==> src/rtl/uart_mmio_ctrl.sv <==
// Memory-mapped UART controller: TX/RX byte FIFOs, DATA/STATUS/CTRL registers and a level irq.
// Define UART_LOOPBACK_EN to build the CTRL[2] loopback path from the TX sequencer into the RX FIFO.
module uart_mmio_ctrl #(
    parameter int          TX_DEPTH  = 8,
    parameter int          RX_DEPTH  = 8,
    parameter logic [63:0] BASE_ADDR = 64'h1000_0000
) (
    input  logic        clk,
    input  logic        rst,
    input  logic [63:0] bus_addr,
    input  logic        bus_wen,
    input  logic        bus_ren,
    input  logic [31:0] bus_wdata,
    output logic [31:0] bus_rdata,
    output logic [7:0]  tx_data,
    output logic        tx_en,
    input  logic        tx_busy,
    input  logic [7:0]  rx_data,
    input  logic        rx_valid,
    input  logic        rx_break,
    output logic        irq
);
    localparam int TXW = $clog2(TX_DEPTH);
    localparam int RXW = $clog2(RX_DEPTH);

    typedef enum logic [1:0] {IDLE, LOAD, WAIT_BUSY, WAIT_DONE} txState_e;

    txState_e     state_q;
    logic [7:0]   txData_q;
    logic         txEn_q;
    logic [1:0]   waitCnt_q;

    logic [7:0]   txMem [TX_DEPTH];
    logic [TXW:0] txWptr_q, txRptr_q, txCount;
    logic [7:0]   rxMem [RX_DEPTH];
    logic [RXW:0] rxWptr_q, rxRptr_q, rxCount;

    logic [1:0]   ctrl_q;
    logic         loopback;
    logic         rxOvf_q, txOvf_q, break_q;
    logic [31:0]  rdata_q, rdMux, statusWord;
    logic         irq_q;

    logic hit, wrAcc, rdAcc, wrData, wrCtrl, rdData;
    logic txEmpty, txFull, txPush, txPop;
    logic rxEmpty, rxFull, rxPush, rxPop, rxPushReq, lbPush;
    logic [7:0] rxIn, txCnt8, rxCnt8;
    logic unusedWdata;

    // A read strobe is ignored whenever a write is presented in the same cycle.
    assign hit    = (bus_addr[63:4] == BASE_ADDR[63:4]);
    assign wrAcc  = hit & bus_wen;
    assign rdAcc  = hit & bus_ren & ~bus_wen;
    assign wrData = wrAcc & (bus_addr[3:0] == 4'h0);
    assign wrCtrl = wrAcc & (bus_addr[3:0] == 4'h8);
    assign rdData = rdAcc & (bus_addr[3:0] == 4'h0);

    assign txCount = txWptr_q - txRptr_q;
    assign txEmpty = (txWptr_q == txRptr_q);
    assign txFull  = (txWptr_q[TXW] != txRptr_q[TXW]) && (txWptr_q[TXW-1:0] == txRptr_q[TXW-1:0]);
    assign txPop   = (state_q == IDLE) && !txEmpty && !tx_busy;
    assign txPush  = wrData && (!txFull || txPop);

    // In LOAD a cleared tx_en marks a byte taken for loopback rather than for uart_tx.
    assign lbPush    = (state_q == LOAD) && !txEn_q;
    assign rxPushReq = lbPush || (rx_valid && !loopback);
    assign rxIn      = lbPush ? txData_q : rx_data;
    assign rxCount   = rxWptr_q - rxRptr_q;
    assign rxEmpty   = (rxWptr_q == rxRptr_q);
    assign rxFull    = (rxWptr_q[RXW] != rxRptr_q[RXW]) && (rxWptr_q[RXW-1:0] == rxRptr_q[RXW-1:0]);
    assign rxPop     = rdData && !rxEmpty;
    assign rxPush    = rxPushReq && (!rxFull || rxPop);

    assign txCnt8     = 8'(txCount);
    assign rxCnt8     = 8'(rxCount);
    assign statusWord = {8'h00, txCnt8, rxCnt8, 1'b0, break_q, txOvf_q, rxOvf_q,
                         txEmpty && (state_q == IDLE), txEmpty, txFull, !rxEmpty};

    assign unusedWdata = ^bus_wdata[30:2];

`ifdef UART_LOOPBACK_EN
    logic lbEn_q;

    always_ff @(posedge clk or posedge rst) begin
        if (rst)         lbEn_q <= 1'b0;
        else if (wrCtrl) lbEn_q <= bus_wdata[2];
    end

    assign loopback = lbEn_q;
`else
    assign loopback = 1'b0;
`endif

    always_ff @(posedge clk or posedge rst) begin
        if (rst) begin
            txWptr_q <= '0;
            txRptr_q <= '0;
            rxWptr_q <= '0;
            rxRptr_q <= '0;
        end else begin
            if (txPush) txWptr_q <= txWptr_q + (TXW+1)'(1);
            if (txPop)  txRptr_q <= txRptr_q + (TXW+1)'(1);
            if (rxPush) rxWptr_q <= rxWptr_q + (RXW+1)'(1);
            if (rxPop)  rxRptr_q <= rxRptr_q + (RXW+1)'(1);
        end
    end

    always_ff @(posedge clk) begin
        if (txPush) txMem[txWptr_q[TXW-1:0]] <= bus_wdata[7:0];
        if (rxPush) rxMem[rxWptr_q[RXW-1:0]] <= rxIn;
    end

    always_ff @(posedge clk or posedge rst) begin
        if (rst) begin
            state_q   <= IDLE;
            txData_q  <= '0;
            txEn_q    <= 1'b0;
            waitCnt_q <= '0;
        end else begin
            txEn_q <= 1'b0;
            case (state_q)
                IDLE: begin
                    if (txPop) begin
                        state_q  <= LOAD;
                        txData_q <= txMem[txRptr_q[TXW-1:0]];
                        txEn_q   <= !loopback;
                    end
                end
                LOAD: begin
                    waitCnt_q <= '0;
                    state_q   <= txEn_q ? WAIT_BUSY : IDLE;
                end
                // A uart_tx that never raises busy is treated as having sent the byte.
                WAIT_BUSY: begin
                    if (tx_busy)                 state_q   <= WAIT_DONE;
                    else if (waitCnt_q == 2'd3)  state_q   <= IDLE;
                    else                         waitCnt_q <= waitCnt_q + 2'd1;
                end
                WAIT_DONE: begin
                    if (!tx_busy) state_q <= IDLE;
                end
                default: state_q <= IDLE;
            endcase
        end
    end

    always_comb begin
        rdMux = '0;
        case (bus_addr[3:0])
            4'h0:    if (!rxEmpty) rdMux = {24'h0, rxMem[rxRptr_q[RXW-1:0]]};
            4'h4:    rdMux = statusWord;
            4'h8:    rdMux = {29'h0, loopback, ctrl_q};
            default: rdMux = '0;
        endcase
    end

    // Sticky sets are placed after the clear so a same-cycle event is not lost.
    always_ff @(posedge clk or posedge rst) begin
        if (rst) begin
            ctrl_q  <= '0;
            rxOvf_q <= 1'b0;
            txOvf_q <= 1'b0;
            break_q <= 1'b0;
            rdata_q <= '0;
            irq_q   <= 1'b0;
        end else begin
            if (wrCtrl) begin
                ctrl_q <= bus_wdata[1:0];
                if (bus_wdata[31]) begin
                    rxOvf_q <= 1'b0;
                    txOvf_q <= 1'b0;
                    break_q <= 1'b0;
                end
            end
            if (rxPushReq && rxFull && !rxPop) rxOvf_q <= 1'b1;
            if (wrData && txFull && !txPop)    txOvf_q <= 1'b1;
            if (rx_break)                      break_q <= 1'b1;
            if (rdAcc)                         rdata_q <= rdMux;
            irq_q <= (ctrl_q[0] & !rxEmpty) | (ctrl_q[1] & txEmpty);
        end
    end

    assign bus_rdata = rdata_q;
    assign tx_data   = txData_q;
    assign tx_en     = txEn_q;
    assign irq       = irq_q;

endmodule

==> config.mk <==
export PLATFORM = asap7
export DESIGN_NAME = uart_mmio_ctrl
export DESIGN_NICKNAME = d
export VERILOG_FILES = /design/src/rtl/uart_mmio_ctrl.sv
export SDC_FILE = /design/constraint.sdc
export NUM_CORES = 1
export LEC_CHECK = 0
export BUFFER_PORTS_ARGS = -buffer_cell BUFx2_ASAP7_75t_R
export CORE_MARGIN = 1
export CORE_UTILIZATION = 26
export CORNER = WC
export DETAILED_ROUTE_END_ITERATION = 16
export PLACE_DENSITY = 0.49
export SYNTH_ARGS = -nofsm -noshare
export SYNTH_HDL_FRONTEND = slang
export SYNTH_SLANG_ARGS = --single-unit
==> constraint.sdc <==
# times in ps, capacitances in fF
create_clock -name clk -period 665 [get_ports clk]
set_input_delay 66.5 -clock clk [delete_from_list [all_inputs] [get_ports clk]]
set_output_delay 66.5 -clock clk [all_outputs]
set_load 5 [all_outputs]
==> asap7_excerpts/config.mk <==
# From asap7/config.mk (excerpt)
# A value set with ?= is a default, which the design's own settings replace.
export DONT_USE_CELLS          = *x1p*_ASAP7* *xp*_ASAP7*
export DONT_USE_CELLS          += SDF* ICG*
export IO_PLACER_H             ?= M4
export IO_PLACER_V             ?= M5
export PLACE_DENSITY ?= 0.60
export MIN_ROUTING_LAYER       ?= M2
export MIN_CLK_ROUTING_LAYER   ?= M4
export MAX_ROUTING_LAYER       ?= M7
==> asap7_excerpts/tech.lef <==
# From asap7/lef/asap7_tech_1x_201209.lef (excerpt)
LAYER M2
  TYPE ROUTING ;
  DIRECTION HORIZONTAL ;
  WIDTH 0.018 ;
  PITCH 0.045 0.036 ;
END M2
LAYER M3
  TYPE ROUTING ;
  DIRECTION VERTICAL ;
  PITCH 0.036 ;
  WIDTH 0.018 ;
END M3
LAYER M4
  TYPE ROUTING ;
  DIRECTION HORIZONTAL ;
  PITCH 0.048 ;
  WIDTH 0.024 ;
END M4
LAYER M5
  TYPE ROUTING ;
  DIRECTION VERTICAL ;
  PITCH 0.048 ;
  WIDTH 0.024 ;
END M5
LAYER M6
  TYPE ROUTING ;
  DIRECTION HORIZONTAL ;
  PITCH 0.064 ;
  WIDTH 0.032 ;
END M6
LAYER M7
  TYPE ROUTING ;
  DIRECTION VERTICAL ;
  PITCH 0.064 ;
  WIDTH 0.032 ;
  TYPE ROUTING ;
  DIRECTION VERTICAL ;
END M7
# From asap7/lef/asap7sc7p5t_28_R_1x_220121a.lef (excerpt)
SITE asap7sc7p5t
  CLASS CORE ;
  SIZE 0.054 BY 0.270 ;
END asap7sc7p5t
==> asap7_excerpts/setRC.tcl <==
# From asap7/setRC.tcl (excerpt)
# kohm/um and fF/um, for estimates until the routed wires are extracted.
set_layer_rc -layer M2 -resistance 4.62311E-02 -capacitance 1.84542E-01
set_layer_rc -layer M3 -resistance 3.63251E-02 -capacitance 1.53955E-01
set_layer_rc -layer M4 -resistance 2.03083E-02 -capacitance 1.89434E-01
set_layer_rc -layer M5 -resistance 1.93005E-02 -capacitance 1.71593E-01
set_layer_rc -layer M6 -resistance 1.18619E-02 -capacitance 1.76146E-01
set_layer_rc -layer M7 -resistance 1.25311E-02 -capacitance 1.47030E-01
set_wire_rc -signal -resistance 3.23151E-02 -capacitance 1.73323E-01
set_wire_rc -clock -resistance 5.13971E-02 -capacitance 1.44549E-01
==> asap7_excerpts/cells.lib <==
/* Excerpt of the cell library that the flow read, with its values unchanged. It holds, for a
   selection of cell families, the type with the most instances after synthesis of the first run.
   Some cells of the worst setup path after synthesis of the first run are included. Some of that
   path's arcs have their delay table, with only the index points near the path's slews and loads.
   Where several tables fit an arc's edges, the slowest sets its delay; tables that set no delay on
   this path are left out. All files have the units and conditions of the first. Everything else is
   left out. */
/* asap7/lib/NLDM/asap7sc7p5t_INVBUF_RVT_SS_nldm_220122.lib.gz */
library (asap7sc7p5t_INVBUF_RVT_SS_nldm_211120) {
  delay_model : table_lookup;
  capacitive_load_unit (1,ff);
  leakage_power_unit : "1pW";
  time_unit : "1ps";
  voltage_unit : "1V";
  nom_temperature : 100;
  nom_voltage : 0.63;
  operating_conditions (PVT_0P63V_100C) {
    process : 1;
    temperature : 100;
    voltage : 0.63;
  }
  lu_table_template (delay_template_7x7_x1) {
    variable_1 : input_net_transition;
    variable_2 : total_output_net_capacitance;
  }
  cell (BUFx3_ASAP7_75t_R) {
    area : 0.08748;
    pin (Y) {
      direction : output;
      function : "A";
      max_capacitance : 92.16;
      timing () {
        related_pin : "A";
        timing_sense : positive_unate;
        timing_type : combinational;
        cell_fall (delay_template_7x7_x1) {
          index_1 ("40, 80");
          index_2 ("2.88, 5.76");
          values ( \
            "40.4033, 46.0787", \
            "51.3206, 57.2445" \
          );
        }
      }
    }
    pin (A) {
      direction : input;
      capacitance : 0.587707;
      rise_capacitance : 0.587656;
      fall_capacitance : 0.587707;
    }
  }
  cell (INVx1_ASAP7_75t_R) {
    area : 0.04374;
    leakage_power () {
      value : 707.158;
    }
    pin (Y) {
      direction : output;
      function : "!A";
      max_capacitance : 46.08;
    }
    pin (A) {
      direction : input;
      capacitance : 0.578766;
      rise_capacitance : 0.578766;
      fall_capacitance : 0.578112;
    }
  }
}
/* asap7/lib/NLDM/asap7sc7p5t_OA_RVT_SS_nldm_211120.lib.gz */
library (asap7sc7p5t_OA_RVT_SS_nldm_211120) {
  lu_table_template (delay_template_7x7_x1) {
    variable_1 : input_net_transition;
    variable_2 : total_output_net_capacitance;
  }
  cell (OA211x2_ASAP7_75t_R) {
    area : 0.11664;
    leakage_power () {
      value : 2244.72;
    }
    pin (Y) {
      direction : output;
      function : "(A1 * B * C) + (A2 * B * C)";
      max_capacitance : 92.16;
    }
    pin (A1) {
      direction : input;
      capacitance : 0.452518;
      rise_capacitance : 0.450054;
      fall_capacitance : 0.452518;
    }
    pin (A2) {
      direction : input;
      capacitance : 0.481403;
      rise_capacitance : 0.481403;
      fall_capacitance : 0.480953;
    }
    pin (B) {
      direction : input;
      capacitance : 0.364942;
      rise_capacitance : 0.364942;
      fall_capacitance : 0.359935;
    }
    pin (C) {
      direction : input;
      capacitance : 0.375156;
      rise_capacitance : 0.375156;
      fall_capacitance : 0.368269;
    }
  }
  cell (OAI21x1_ASAP7_75t_R) {
    area : 0.11664;
    pin (Y) {
      direction : output;
      function : "(!A1 * !A2) + (!B)";
      max_capacitance : 46.08;
      timing () {
        related_pin : "A2";
        timing_sense : negative_unate;
        timing_type : combinational;
        cell_rise (delay_template_7x7_x1) {
          index_1 ("10, 20");
          index_2 ("5.76, 11.52, 23.04");
          values ( \
            "48.4706, 84.9119, 157.78", \
            "51.0865, 87.5827, 160.341" \
          );
        }
      }
    }
    pin (A1) {
      direction : input;
      capacitance : 1.02824;
      rise_capacitance : 1.02824;
      fall_capacitance : 1.01848;
    }
    pin (A2) {
      direction : input;
      capacitance : 0.874367;
      rise_capacitance : 0.874367;
      fall_capacitance : 0.872499;
    }
    pin (B) {
      direction : input;
      capacitance : 1.16756;
      rise_capacitance : 1.16664;
      fall_capacitance : 1.16756;
    }
  }
}
/* asap7/lib/NLDM/asap7sc7p5t_SEQ_RVT_SS_nldm_220123.lib */
library (asap7sc7p5t_SEQ_RVT_SS_nldm_220123) {
  cell (DFFHQNx1_ASAP7_75t_R) {
    area : 0.2916;
    leakage_power () {
      value : 3148.24;
    }
    pin (QN) {
      direction : output;
      function : "IQN";
      max_capacitance : 46.08;
    }
    pin (CLK) {
      direction : input;
      capacitance : 0.446638;
      rise_capacitance : 0.446567;
      fall_capacitance : 0.446638;
    }
    pin (D) {
      direction : input;
      capacitance : 0.524726;
      rise_capacitance : 0.524726;
      fall_capacitance : 0.518657;
    }
    ff (IQN,IQNN) {
      clocked_on : "CLK";
      next_state : "!D";
    }
  }
}
/* asap7/lib/NLDM/asap7sc7p5t_SIMPLE_RVT_SS_nldm_211120.lib.gz */
library (asap7sc7p5t_SIMPLE_RVT_SS_nldm_211120) {
  lu_table_template (delay_template_7x7_x1) {
    variable_1 : input_net_transition;
    variable_2 : total_output_net_capacitance;
  }
  cell (AND3x1_ASAP7_75t_R) {
    area : 0.08748;
    pin (Y) {
      direction : output;
      function : "(A * B * C)";
      max_capacitance : 46.08;
      timing () {
        related_pin : "A";
        timing_sense : positive_unate;
        timing_type : combinational;
        cell_rise (delay_template_7x7_x1) {
          index_1 ("40, 80, 160, 320");
          index_2 ("0.72, 1.44");
          values ( \
            "42.2451, 48.0964", \
            "51.2541, 57.2655", \
            "64.2065, 70.3738", \
            "83.2078, 89.9313" \
          );
        }
      }
    }
    pin (A) {
      direction : input;
      capacitance : 0.548668;
      rise_capacitance : 0.547046;
      fall_capacitance : 0.548668;
    }
    pin (B) {
      direction : input;
      capacitance : 0.511133;
      rise_capacitance : 0.511133;
      fall_capacitance : 0.501984;
    }
    pin (C) {
      direction : input;
      capacitance : 0.510343;
      rise_capacitance : 0.510343;
      fall_capacitance : 0.499426;
    }
  }
  cell (NAND2x1_ASAP7_75t_R) {
    area : 0.08748;
    leakage_power () {
      value : 1019.9;
    }
    pin (Y) {
      direction : output;
      function : "(!A) + (!B)";
      max_capacitance : 46.08;
    }
    pin (A) {
      direction : input;
      capacitance : 0.924899;
      rise_capacitance : 0.924899;
      fall_capacitance : 0.89242;
    }
    pin (B) {
      direction : input;
      capacitance : 0.924444;
      rise_capacitance : 0.924352;
      fall_capacitance : 0.924444;
    }
  }
  cell (XNOR2x2_ASAP7_75t_R) {
    area : 0.16038;
    pin (Y) {
      direction : output;
      function : "(A * B) + (!A * !B)";
      max_capacitance : 92.16;
      timing () {
        related_pin : "B";
        timing_sense : negative_unate;
        timing_type : combinational;
        when : "!A";
        cell_rise (delay_template_7x7_x1) {
          index_1 ("10, 20, 40, 80");
          index_2 ("1.44, 2.88");
          values ( \
            "43.8185, 49.056", \
            "46.7809, 52.0103", \
            "52.4053, 57.6436", \
            "60.2124, 65.4359" \
          );
        }
      }
    }
    pin (A) {
      direction : input;
      capacitance : 0.902191;
      rise_capacitance : 0.901377;
      fall_capacitance : 0.902191;
    }
    pin (B) {
      direction : input;
      capacitance : 0.858791;
      rise_capacitance : 0.858791;
      fall_capacitance : 0.773648;
    }
  }
}
Use of the excerpt's cells after synthesis of the first run --
Cells by type:
- NAND2x1 | count 144, area of all instances 12.597 um2
- OA211x2 | count 130, area of all instances 15.163 um2
- DFFHQNx1 | count 128, area of all instances 37.325 um2
- INVx1 | count 124, area of all instances 5.424 um2
- AND3x1 | count 25, area of all instances 2.187 um2
- OAI21x1 | count 19, area of all instances 2.216 um2
- XNOR2x2 | count 14, area of all instances 2.245 um2
- BUFx3 | count 3, area of all instances 0.262 um2
- types not in the excerpt (29) | count 463, area of all instances 61.819 um2
- all cells | count 1050, area of all instances 139.239 um2

Slew, load and delay along the worst setup path after synthesis of the first run --
Ideal clock, no wire load.
Start of the path: path kind register -> register, launch clock arrival 0.0 ps
Arc by arc:
- DFFASRHQNx1 | timing arc CLK -> QN, transitions rise -> fall, input slew 0.0 ps, load capacitance 2.43 fF, cell delay 97.6 ps
- BUFx3 | timing arc A -> Y, transitions fall -> fall, input slew 55.3 ps, load capacitance 3.72 fF, cell delay 46.3 ps
- XNOR2x2 | timing arc B -> Y, transitions fall -> rise, input slew 21.3 ps, load capacitance 1.44 fF, cell delay 47.1 ps
- AND4x2 | timing arc B -> Y, transitions rise -> rise, input slew 19.7 ps, load capacitance 4.45 fF, cell delay 67.5 ps
- NOR2x2 | timing arc B -> Y, transitions rise -> fall, input slew 47.6 ps, load capacitance 4.52 fF, cell delay 32.7 ps
- AND3x1 | timing arc C -> Y, transitions fall -> fall, input slew 34.5 ps, load capacitance 1.12 fF, cell delay 34.6 ps
- BUFx6f | timing arc A -> Y, transitions fall -> fall, input slew 17.1 ps, load capacitance 4.16 fF, cell delay 29.3 ps
- BUFx6f | timing arc A -> Y, transitions fall -> fall, input slew 14.4 ps, load capacitance 7.28 fF, cell delay 31.7 ps
- OAI21x1 | timing arc A2 -> Y, transitions fall -> rise, input slew 19.5 ps, load capacitance 9.05 fF, cell delay 71.8 ps
- AND3x1 | timing arc A -> Y, transitions rise -> rise, input slew 137.8 ps, load capacitance 0.53 fF, cell delay 59.0 ps
End of the path: arrival 517.4 ps, required time 628.6 ps, slack 111.2 ps

==> results.cfg, run 1 <==
[status]
status = completed

[floorplanning]
die_w_um = 25.1
pin_count = 153
start_util_pct = 26.3
num_rows = 85
coreArea_um2 = 530
fp.dieH_um = 25.1
dieArea_um2 = 632

[worst_setup_path]
critPathArrivalTime_ps = 672
crit_path_max_fanout = 43
start_kind = flop
critical-path-max-stage-delay_ps = 122
crit_end = rxMem[5][2]$_DFFE_PP_
timing.rr.end = rxMem[5][2]$_DFFE_PP_
critical_path_depth = 8
worst_r2r_path_depth = 8
startpoint = rxWptr_q[2]$_DFFE_PP0P_
critical_path.endpoint_type = flop
cpMaxStageDelayCell = DFFASRHQNx1
worstPathRequired_ps = 751
critPathBufInv = 2
worst-setup-path-type = flop to flop
rr_startpoint = rxWptr_q[2]$_DFFE_PP0P_
crit_chain = XNOR2x2, AND4x2, NOR2x2, AND3x1, BUFx6f, BUFx2, OA211x2, AOI21x1
crit_family = simple AND/OR/NAND/NOR gates
r2r_setup_slack_ps = 80

[clock_network]
cts_buffer_depth = 2
numCtsBuffers = 17
cts.sinks = 179
cts_setup_buffers = 0
cts_tree = built
clk_pin_slew_worst_paths_ps = 22
clock_latency_ps = 117
cts-root-buf = BUFx8
htreeDepth = 4

[drt]
drc_errors = 0
drtIter0Drc = 223
dr.pass1.iters = 4
dr_wl_m4_um = 220
wl_um = 3390
wl_m2_um = 1580
final_antenna_net_count = 0
vias = 10000
dr_wl_m3_um = 1470
routed_via_density = 7.24
wl_per_cell_um = 2.45

[grt]
grt_pass1_vias = 8978
grtUsagem3_pct = 11.2
grt_pass1_wl_um = 5110
grt_overflow_total = 0
use_m2_pct = 16.9
grt_max_degree = 68
grt-busiest-layer = M2
m4_usage_pct = 1.87
grt_use_total_pct = 6.46

[sta]
maxSlewViolCount = 0
fmax_mhz = 1710
skew_ps = 10.1
min_period_ps = 585
slew_headroom_pct = 22.3
finalHoldViolCount = 0
finalCritPeriodShare_pct = 88.0
final-setup-viol-count = 0
rsz0062_at_grt = no
tns_ps = 0
max_slew.worst_pin.slew_ps = 249

[min_path]
whs_path_depth = 2
hold_class = input port to flop

[flow_run]
cap_violations = 0

[finish]
drive_above_1_share_pct = 35.5
fin_util_pct = 29.9
nets = 1315
syn_to_final_growth_pct = 13.7
antenna_cells = 0
final_cells = 1383

[power_and_ir_drop]
p_seq_share_pct = 37.1
p_comb_share_pct = 34.0
power.leakage_uw = 1.84
internal_power_uw = 694
p_sw_uw = 348
clkPwrFrac_pct = 29.0
ir_worst_vdd_uv = 2160
switching_share_pct = 33.3
power_density_nw_per_um2 = 6600

[synth]
synthCells = 1050
syn_area_um2 = 139
avgSynthCellArea_um2 = 0.133
yosys_warnings = 1
synthDistinctLibCells = 37
ys_ff_latch = 179
ys_seq_area_share_pct = 40.7

[placed_design]
placed_cells = 1343
port_buffers = 113
detailed_place_hpwl_um = 2360
place_congestion = 0.552
## cells by family after synthesis
family	share of synthesized area, %
xor gates and xnor gates	2.45
other	0.0628
and+or+nand+nor	20.2
adders and majority gates	0.586
buffers and inverters	9.94
AOI/OAI and AO/OA	26.0
DFF	40.7
## state kept, by name, summed over array words and instances (netlist names), 4 cells and up
register	cells
bus_rdata	16
rxMem	64
rxRptr_q	4
rxWptr_q	4
txMem	64
txRptr_q	4
txWptr_q	4
tx_data	8
## power groups by stage
stage	Sequential, µW	Combinational (µW)	Clock, µW
5_1_grt	392	376	314
3_5_place_dp	395	357	0
4_1_cts	388	358	306
2_1_floorplan	390	297	0
6_report	387	355	303
3_3_place_gp	394	355	0
## synthesized netlist by cell type
library cell	n	area [µm²]
AND5x1	2	0.233
XNOR2x1	2	0.350
DFFASRHQNx1	51	19.3
OAI21x1	19	2.22
OR3x2	1	0.102
OAI22x1	3	0.437
XNOR2x2	14	2.25
AND4x2	1	0.117
OR2x2	5	0.437
INVx1	124	5.42
AND3x1	25	2.19
AO32x1	4	0.467
OA21x2	83	8.47
NAND3x1	1	0.160
OR4x1	29	2.96
AND2x2	5	0.437
OA211x2	130	15.2
NOR2x1	11	0.962
TIELOx1	1	0.0437
FAx1	4	0.816
OR5x1	17	1.98
OR5x2	1	0.131
DFFHQNx1	128	37.3
XOR2x2	4	0.642
NAND2x1	144	12.6
NOR2x2	1	0.146
BUFx3	3	0.262
AO21x1	22	1.92
AND4x1	8	0.816
BUFx4f	1	0.117
BUFx2	67	4.88
BUFx6f	9	1.31
BUFx12f	7	1.84
OR3x1	56	4.90
TIEHIx1	1	0.0437
XOR2x1	1	0.175
AOI21x1	65	7.58
## metrics by stage
| step | power (µW) | hold WS [ps] | area (µm²) | setup slack (ps) |
|---|---|---|---|---|
| CTS | 1050 | 1.10 | 158 | 83.7 |
| floorplan | 687 | 68.5 | 142 | 111 |
| global route | 1080 | 2.21 | 158 | 64.3 |
| finish | 1040 | 5.40 | 158 | 79.5 |
| global placement | 750 | 72.2 | 149 | 71.1 |
| detailed placement | 752 | 72.5 | 149 | 71.3 |
## layout by cell type (no fill, tap or decap), types with 2 or more instances in the layout
cell type,n
INVx6,4
AO21x1,22
OA21x2,83
BUFx16f,16
OR2x2,5
NOR2x1,11
BUFx8,3
BUFx3,7
AO32x1,4
TIELOx1,16
XNOR2x1,2
INVx5,2
BUFx2,143
TIEHIx1,51
XNOR2x2,14
BUFx5,2
FAx1,4
AOI21x1,65
AND5x1,2
OR3x1,56
DFFHQNx1,128
INVx3,2
XOR2x2,4
AND2x2,5
NAND2x1,144
OAI22x1,3
OR5x1,17
OR4x1,29
INVx1,123
AND3x1,25
BUFx24,3
OA211x2,130
DFFASRHQNx1,51
OAI21x1,19
AND4x1,8
## cell type report
type,instances,area [µm²]
inverter,124,5.44
tie,67,2.93
tap,170,4.96
clock buffer,23,7.17
sequential,179,56.7
clock inverter,9,1.14
multi-input combinational,658,68.7
fill,2382,372
timing repair buffer,153,11.4
## repair_timing
| action | CTS | global route |
|---|---|---|
| hold endpoints to repair | 25 | 0 |
| gates resized for setup | 0 | 0 |
| hold buffers | 8 | 0 |
## routing by layer
metal | part of all wire [%] | up-vias
M1 | - | 3856
M2 | 47 | 5584
M3 | 43 | 471
M4 | 6.5 | 107
M5 | 3.4 | 0
M6 | 0 | 0
M7 | 0 | -
## how the worst min path moves through the flow
stage                      start  slack [ps]                    end
floorplan               rx_break          68    break_q$_DFFE_PP0P_
global placement             rst          72        tx_en$_DFF_PP0_
detailed placement           rst          72        tx_en$_DFF_PP0_
CTS                 bus_wdata[5]           1  txMem[7][5]$_DFFE_PP_
global route        bus_wdata[5]           2  txMem[7][5]$_DFFE_PP_
finish              bus_wdata[5]           5  txMem[7][5]$_DFFE_PP_
Power figures use the tool's default switching activity.
==> inputs of run 2 (changes only) <==
--- a/config.mk
+++ b/config.mk
@@ -5,8 +5,8 @@
 export SDC_FILE = /design/constraint.sdc
 export NUM_CORES = 1
 export LEC_CHECK = 0
+export ABC_AREA = 1
 export BUFFER_PORTS_ARGS = -buffer_cell BUFx2_ASAP7_75t_R
-export CORE_MARGIN = 1
 export CORE_UTILIZATION = 26
 export CORNER = WC
 export DETAILED_ROUTE_END_ITERATION = 16
==> run 2 against run 1 <==
Net effect:
- global-route usage is 0.40 points lower
- utilization decreased by 0.11 points
- count of clock-buffer cells in the layout shrank 4
- synthesized area grew 4.4%
- sequential power shrank 2%
- sequential cell count stayed put
- final cell count grew 7.7%
- register-to-register slack worse by 42 ps
- wire length shrank 4.2%
- synthesized cell count up 9.5%
- worst setup slack worse by 42 ps
- clock power fell by 14%
- largest power group is now combinational cells
==> results.cfg, run 2 <==
[worst_setup_path]
start_kind = flop
crit_family = simple AND/OR/NAND/NOR gates
critical_path_depth = 8
crit_top_cell = INVx1
worst-setup-path-type = flop to flop
critical_path.endpoint_type = flop
crit_chain = XNOR2x2, AND3x1, INVx1, AOI211x1, INVx1, AND2x2, NAND3x1, OAI21x1
critical-path-max-stage-delay_ps = 129
crit_path_max_fanout = 24
worst_r2r_path_depth = 8
critPathArrivalTime_ps = 726
r2r_setup_slack_ps = 37
cpMaxStageDelayCell = DFFASRHQNx1
worstPathRequired_ps = 763
critPathBufInv = 2

[sta]
rsz0062_at_grt = yes
maxSlewViolCount = 0
finalHoldViolCount = 0
fmax_mhz = 1590
slew_headroom_pct = 27.8
fin_hold_ws_ps = 5.62
final-setup-viol-count = 0
skew_ps = 12.0
max_slew.worst_pin.slew_ps = 231
layout_setup_ws_ps = 37.1
finalCritPeriodShare_pct = 94.4
min_period_ps = 628

[grt]
grt_max_degree = 36
grt_pass1_wl_um = 4890
grt_overflow_total = 0
grt_use_total_pct = 6.06
grt_pass1_vias = 9186

[drt]
dr_wl_m3_um = 1660
drc_errors = 0
vias = 9790
routed_via_density = 6.57
final_antenna_net_count = 0
dr.pass1.iters = 4
wl_um = 3250
wl_per_cell_um = 2.18
drtIter0Drc = 170
wl_m2_um = 1280
dr_wl_m4_um = 167

[clock_network]
clk_pin_slew_worst_paths_ps = 22
numCtsBuffers = 17
clock_latency_ps = 118
ctsResizeCount = 0
cts_tree = built
htreeDepth = 4
cts.sinks = 179
cts_buffer_depth = 2
cts_setup_buffers = 0
cts-root-buf = BUFx8

[synth]
syn_area_um2 = 145
yosys_warnings = 1
synthArstFlopShare_pct = 28.5
synthDistinctLibCells = 35
synth_ff_type = DFFHQNx1
synth_commonest_cells = AO21x1 (200), OAI21x1 (193), INVx1 (190)
synth_area_leader_cell = DFFHQNx1
netlist_top_cells_area = DFFHQNx1 (26%), OAI21x1 (15%), DFFASRHQNx1 (13%)
synthCells = 1150
ys_seq_area_share_pct = 39.0
ys_ff_latch = 179
avgSynthCellArea_um2 = 0.126
synth_top_area_share_pct = 25.7
yosysMostFrequentCell = AO21x1

[finish]
fin_util_pct = 29.7
syn_to_final_growth_pct = 13.5
layout_commonest_cell = AO21x1
final_cells = 1489
nets = 1418
layout_common_cells = AO21x1 (200), OAI21x1 (193), INVx1 (187)
antenna_cells = 0
drive_above_1_share_pct = 19.3

[min_path]
hold_class = input port to flop
whs_path_depth = 3

[power_and_ir_drop]
p_comb_share_pct = 40.5
switching_share_pct = 38.2
p_sw_uw = 411
power.leakage_uw = 1.84
internal_power_uw = 664
ir_worst_vdd_uv = 2390
p_seq_share_pct = 35.2
clkPwrFrac_pct = 24.3
power_density_nw_per_um2 = 6530

[floorplanning]
num_rows = 87
pin_count = 153
dieArea_um2 = 657
start_util_pct = 26.2
die_w_um = 25.6
fp.dieH_um = 25.6
coreArea_um2 = 554

[status]
status = completed

[placed_design]
dp_slack_ps = 41.4
place_congestion = 0.542
port_buffers = 113
detailed_place_hpwl_um = 2360
placed_cells = 1447

[flow_run]
cap_violations = 0
==> run 2: cell types whose count changed after synthesis, moves of 16 or more <==
| cell | before | now |
|---|---|---|
| OR5x1 | 17 | 0 |
| OR4x1 | 29 | 0 |
| OAI21x1 | 19 | 193 |
| OR3x1 | 56 | 9 |
| NAND2x1 | 144 | 87 |
| OA21x2 | 83 | 6 |
| AO21x1 | 22 | 200 |
| AOI21x1 | 65 | 14 |
| INVx1 | 124 | 190 |
| NAND3x1 | 1 | 17 |
| OA211x2 | 130 | 0 |
| NOR2x1 | 11 | 64 |
==> run 2: path summary, 6_finish.rpt <==
check | startpoint | end
max in group asynchronous | rst | rxWptr_q[1]$_DFFE_PP0P_
min in group asynchronous | rst | tx_data[3]$_DFFE_PP0P_
setup reg to reg | txWptr_q[0]$_DFFE_PP0P_ | txMem[5][5]$_DFFE_PP_
hold / removal | bus_wdata[31] | break_q$_DFFE_PP0P_
hold reg to reg | txMem[7][4]$_DFFE_PP_ | txMem[7][4]$_DFFE_PP_
setup / recovery | txWptr_q[0]$_DFFE_PP0P_ | txMem[5][5]$_DFFE_PP_
==> run 2: repair_timing <==
item | CTS | global route
endpoints found under the setup margin | 0 | 1
endpoints found under the hold margin | 18 | 0
hold buffers | 11 | 0
==> run 2: cell families after synthesis <==
kind of cell / share of synthesized area, %
DFF: 39.0
xor gates and xnor gates: 2.46
buffers and inverters: 10.6
and+or+nand+nor: 17.3
adders and majority gates: 0.562
other: 0.0602
AOI/OAI and AO/OA: 30.0
==> run 2: area by class of cell <==
class	count	area (µm²)
Clock buffer	19	5.60
Clock inverter	12	1.82
Fill cell	2571	389
Inverter	192	8.51
Multi-Input combinational cell	694	73.1
Sequential cell	179	56.7
Tap cell	174	5.07
Tie cell	67	2.93
Timing Repair Buffer	152	11.2
==> run 2: metrics by stage <==
step	TNS (ps)	total power (µW)	instance area (µm²)
global route	-0.715	1120	165
detailed placement	0	827	157
floorplan	0	771	148
global placement	0	824	157
CTS	0	1090	165
finish	0	1080	165
==> run 2: power by group through the flow <==
| stage | logic, µW | clock network, µW | registers (µW) |
|---|---|---|---|
| 2_1_floorplan | 392 | 0 | 379 |
| 3_3_place_gp | 437 | 0 | 387 |
| 3_5_place_dp | 440 | 0 | 387 |
| 4_1_cts | 442 | 266 | 380 |
| 5_1_grt | 462 | 274 | 383 |
| 6_report | 436 | 262 | 379 |
==> run 2: tightest hold or removal path, delay by kind of cell <==
| family | cells | cell delay (ps) |
|---|---|---|
| buffers and inverters | 1 | 21 |
| AO/OA/AOI/OAI | 1 | 35 |
| AND/OR/NAND/NOR | 1 | 20 |
==> run 2: metal layers <==
| metal | GRT usage [%] | up-vias | part of all wire, % |
|---|---|---|---|
| M1 | - | 3899 | - |
| M2 | 13.6 | 5395 | 39 |
| M3 | 12.7 | 365 | 51 |
| M4 | 1.44 | 131 | 5.1 |
| M5 | 1.60 | 0 | 4.3 |
| M6 | 0 | 0 | 0 |
| M7 | 0 | - | 0 |
==> inputs of run 3 (changes only) <==
--- a/config.mk
+++ b/config.mk
@@ -9,6 +9,7 @@
 export BUFFER_PORTS_ARGS = -buffer_cell BUFx2_ASAP7_75t_R
 export CORE_UTILIZATION = 26
 export CORNER = WC
+export CTS_CLUSTER_SIZE = 25
 export DETAILED_ROUTE_END_ITERATION = 16
 export PLACE_DENSITY = 0.49
 export SYNTH_ARGS = -nofsm -noshare
==> constraint.sdc (replaced) <==
# times in ps, capacitances in fF
create_clock -name clk -period 665 [get_ports clk]
set_input_delay 99.75 -clock clk [delete_from_list [all_inputs] [get_ports clk]]
set_output_delay 99.75 -clock clk [all_outputs]
set_load 5 [all_outputs]
==> run 3 against run 2 <==
Net effect:
- critical path depth rose by 2
- largest cell class unchanged
- highest routed layer unchanged
- first-iteration DRC count shrank 46%
- sequential cell count unchanged
- largest power group unchanged
- sequential power is essentially flat
- die area stayed put
- utilization is essentially flat
==> results.cfg, run 3 (synthesis results as in run 2) <==
[finish]
layout_commonest_cell = AO21x1
drive_above_1_share_pct = 18.7
antenna_cells = 0
nets = 1407
layout_common_cells = AO21x1 (200), OAI21x1 (193), INVx1 (187)
syn_to_final_growth_pct = 13.6
fill_cells = 2572
final_cells = 1479

[worst_setup_path]
startpoint = rxRptr_q[0]$_DFFE_PP0P_
r2r_setup_slack_ps = 52
timing.rr.end = rxMem[6][1]$_DFFE_PP_
worst-setup-path-type = flop to flop
critPathArrivalTime_ps = 713
critical_path_depth = 10
critical_path.endpoint_type = flop
crit_chain = XNOR2x1, NAND3x2, NOR2x2, NOR2x2, INVx4, OAI21x1, NAND2x2, BUFx2, OAI21x1, OAI21x1
critical-path-max-stage-delay_ps = 112
start_kind = flop
critPathBufInv = 2
crit_family = simple AND/OR/NAND/NOR gates
rr_startpoint = rxRptr_q[0]$_DFFE_PP0P_
cpMaxStageDelayCell = DFFASRHQNx1
worst_r2r_path_depth = 10
crit_path_max_fanout = 13
worstPathRequired_ps = 765
crit_end = rxMem[6][1]$_DFFE_PP_
crit_top_cell = OAI21x1

[sta]
slew_headroom_pct = 22.0
skew_ps = 14.3
maxSlewViolCount = 0
finalCritPeriodShare_pct = 92.2
fin_hold_ws_ps = 10.8
final-setup-viol-count = 0
fmax_mhz = 1630
tns_ps = 0
max_slew.worst_pin.slew_ps = 250
min_period_ps = 613
rsz0062_at_grt = no
finalHoldViolCount = 0

[grt]
grt_pass1_wl_um = 4900
grt_overflow_total = 0
grt_use_total_pct = 6.06
grt_max_degree = 52
grt_pass1_vias = 9217

[status]
status = completed

[clock_network]
numCtsBuffers = 17
htreeDepth = 4
ctsResizeCount = 0
cts_buffer_depth = 2
clk_pin_slew_worst_paths_ps = 22
clock_latency_ps = 121
cts.sinks = 179
cts-root-buf = BUFx8
cts_tree = built
cts_setup_buffers = 0
cts_hold_buf = 0

[floorplanning]
num_rows = 87
start_util_pct = 26.2
pin_count = 153
coreArea_um2 = 554
die_w_um = 25.6
fp.dieH_um = 25.6
dieArea_um2 = 657

[power_and_ir_drop]
power_density_nw_per_um2 = 6660
power.leakage_uw = 1.85
ir_worst_vdd_uv = 2430
finalPower_uw = 1100

[flow_run]
cap_violations = 0

[min_path]
hold_class = input port to flop

[drt]
dr.pass1.iters = 3
vias = 9751
routed_via_density = 6.59
wl_um = 3230
final_antenna_net_count = 0
drtIter0Drc = 91
drc_errors = 0
wl_per_cell_um = 2.18

[placed_design]
place_congestion = 0.543
detailed_place_hpwl_um = 2340
port_buffers = 113
placed_cells = 1447
[run 3: where the power goes]
group | leakage [µW] | total (µW) | internal, µW | switching (µW)
clock network | 0.161 | 288 | 170 | 118
logic | 1.21 | 434 | 172 | 261
registers | 0.482 | 378 | 342 | 36.1
[run 3: final cells by class]
class	count	area, µm²	share of cell area (%)
Timing Repair Buffer	141	10.5	6.35
Sequential cell	179	56.7	34.3
Clock inverter	12	2.11	1.28
Tap cell	174	5.07	3.07
Multi-Input combinational cell	694	73.1	44.3
Clock buffer	20	6.25	3.79
Inverter	192	8.51	5.16
Tie cell	67	2.93	1.77
[run 3: worst min path at each step]
stage	from	end	slack, ps	cells past startpoint
6_report	rx_break	break_q$_DFFE_PP0P_	11	2
5_1_grt	rx_break	break_q$_DFFE_PP0P_	5	2
4_1_cts	rx_break	break_q$_DFFE_PP0P_	6	2
3_5_place_dp	txMem[7][0]$_DFFE_PP_	txMem[7][0]$_DFFE_PP_	76	1
3_3_place_gp	txMem[7][4]$_DFFE_PP_	txMem[7][4]$_DFFE_PP_	75	1
2_1_floorplan	txMem[7][0]$_DFFE_PP_	txMem[7][0]$_DFFE_PP_	73	1
[run 3: layer usage]
layer | GRT usage (%) | up-vias | wire length, µm
M1 | - | 3877 | -
M2 | 13.2 | 5392 | 1290
M3 | 12.9 | 341 | 1660
M4 | 1.66 | 141 | 138
M5 | 1.57 | 0 | 142
M6 | 0 | 0 | 0
M7 | 0 | - | 0
[run 3: stage by stage]
stage / setup slack [ps] / cell area [µm²] / utilization [%]
after CTS: 53.1 / 165 / 29.8
after detailed placement: 65.2 / 157 / 28.3
after global routing: 34.2 / 165 / 29.8
after floorplan: 79.6 / 148 / -
after global placement: 65.6 / 157 / 28.3
final: 51.9 / 165 / 29.8
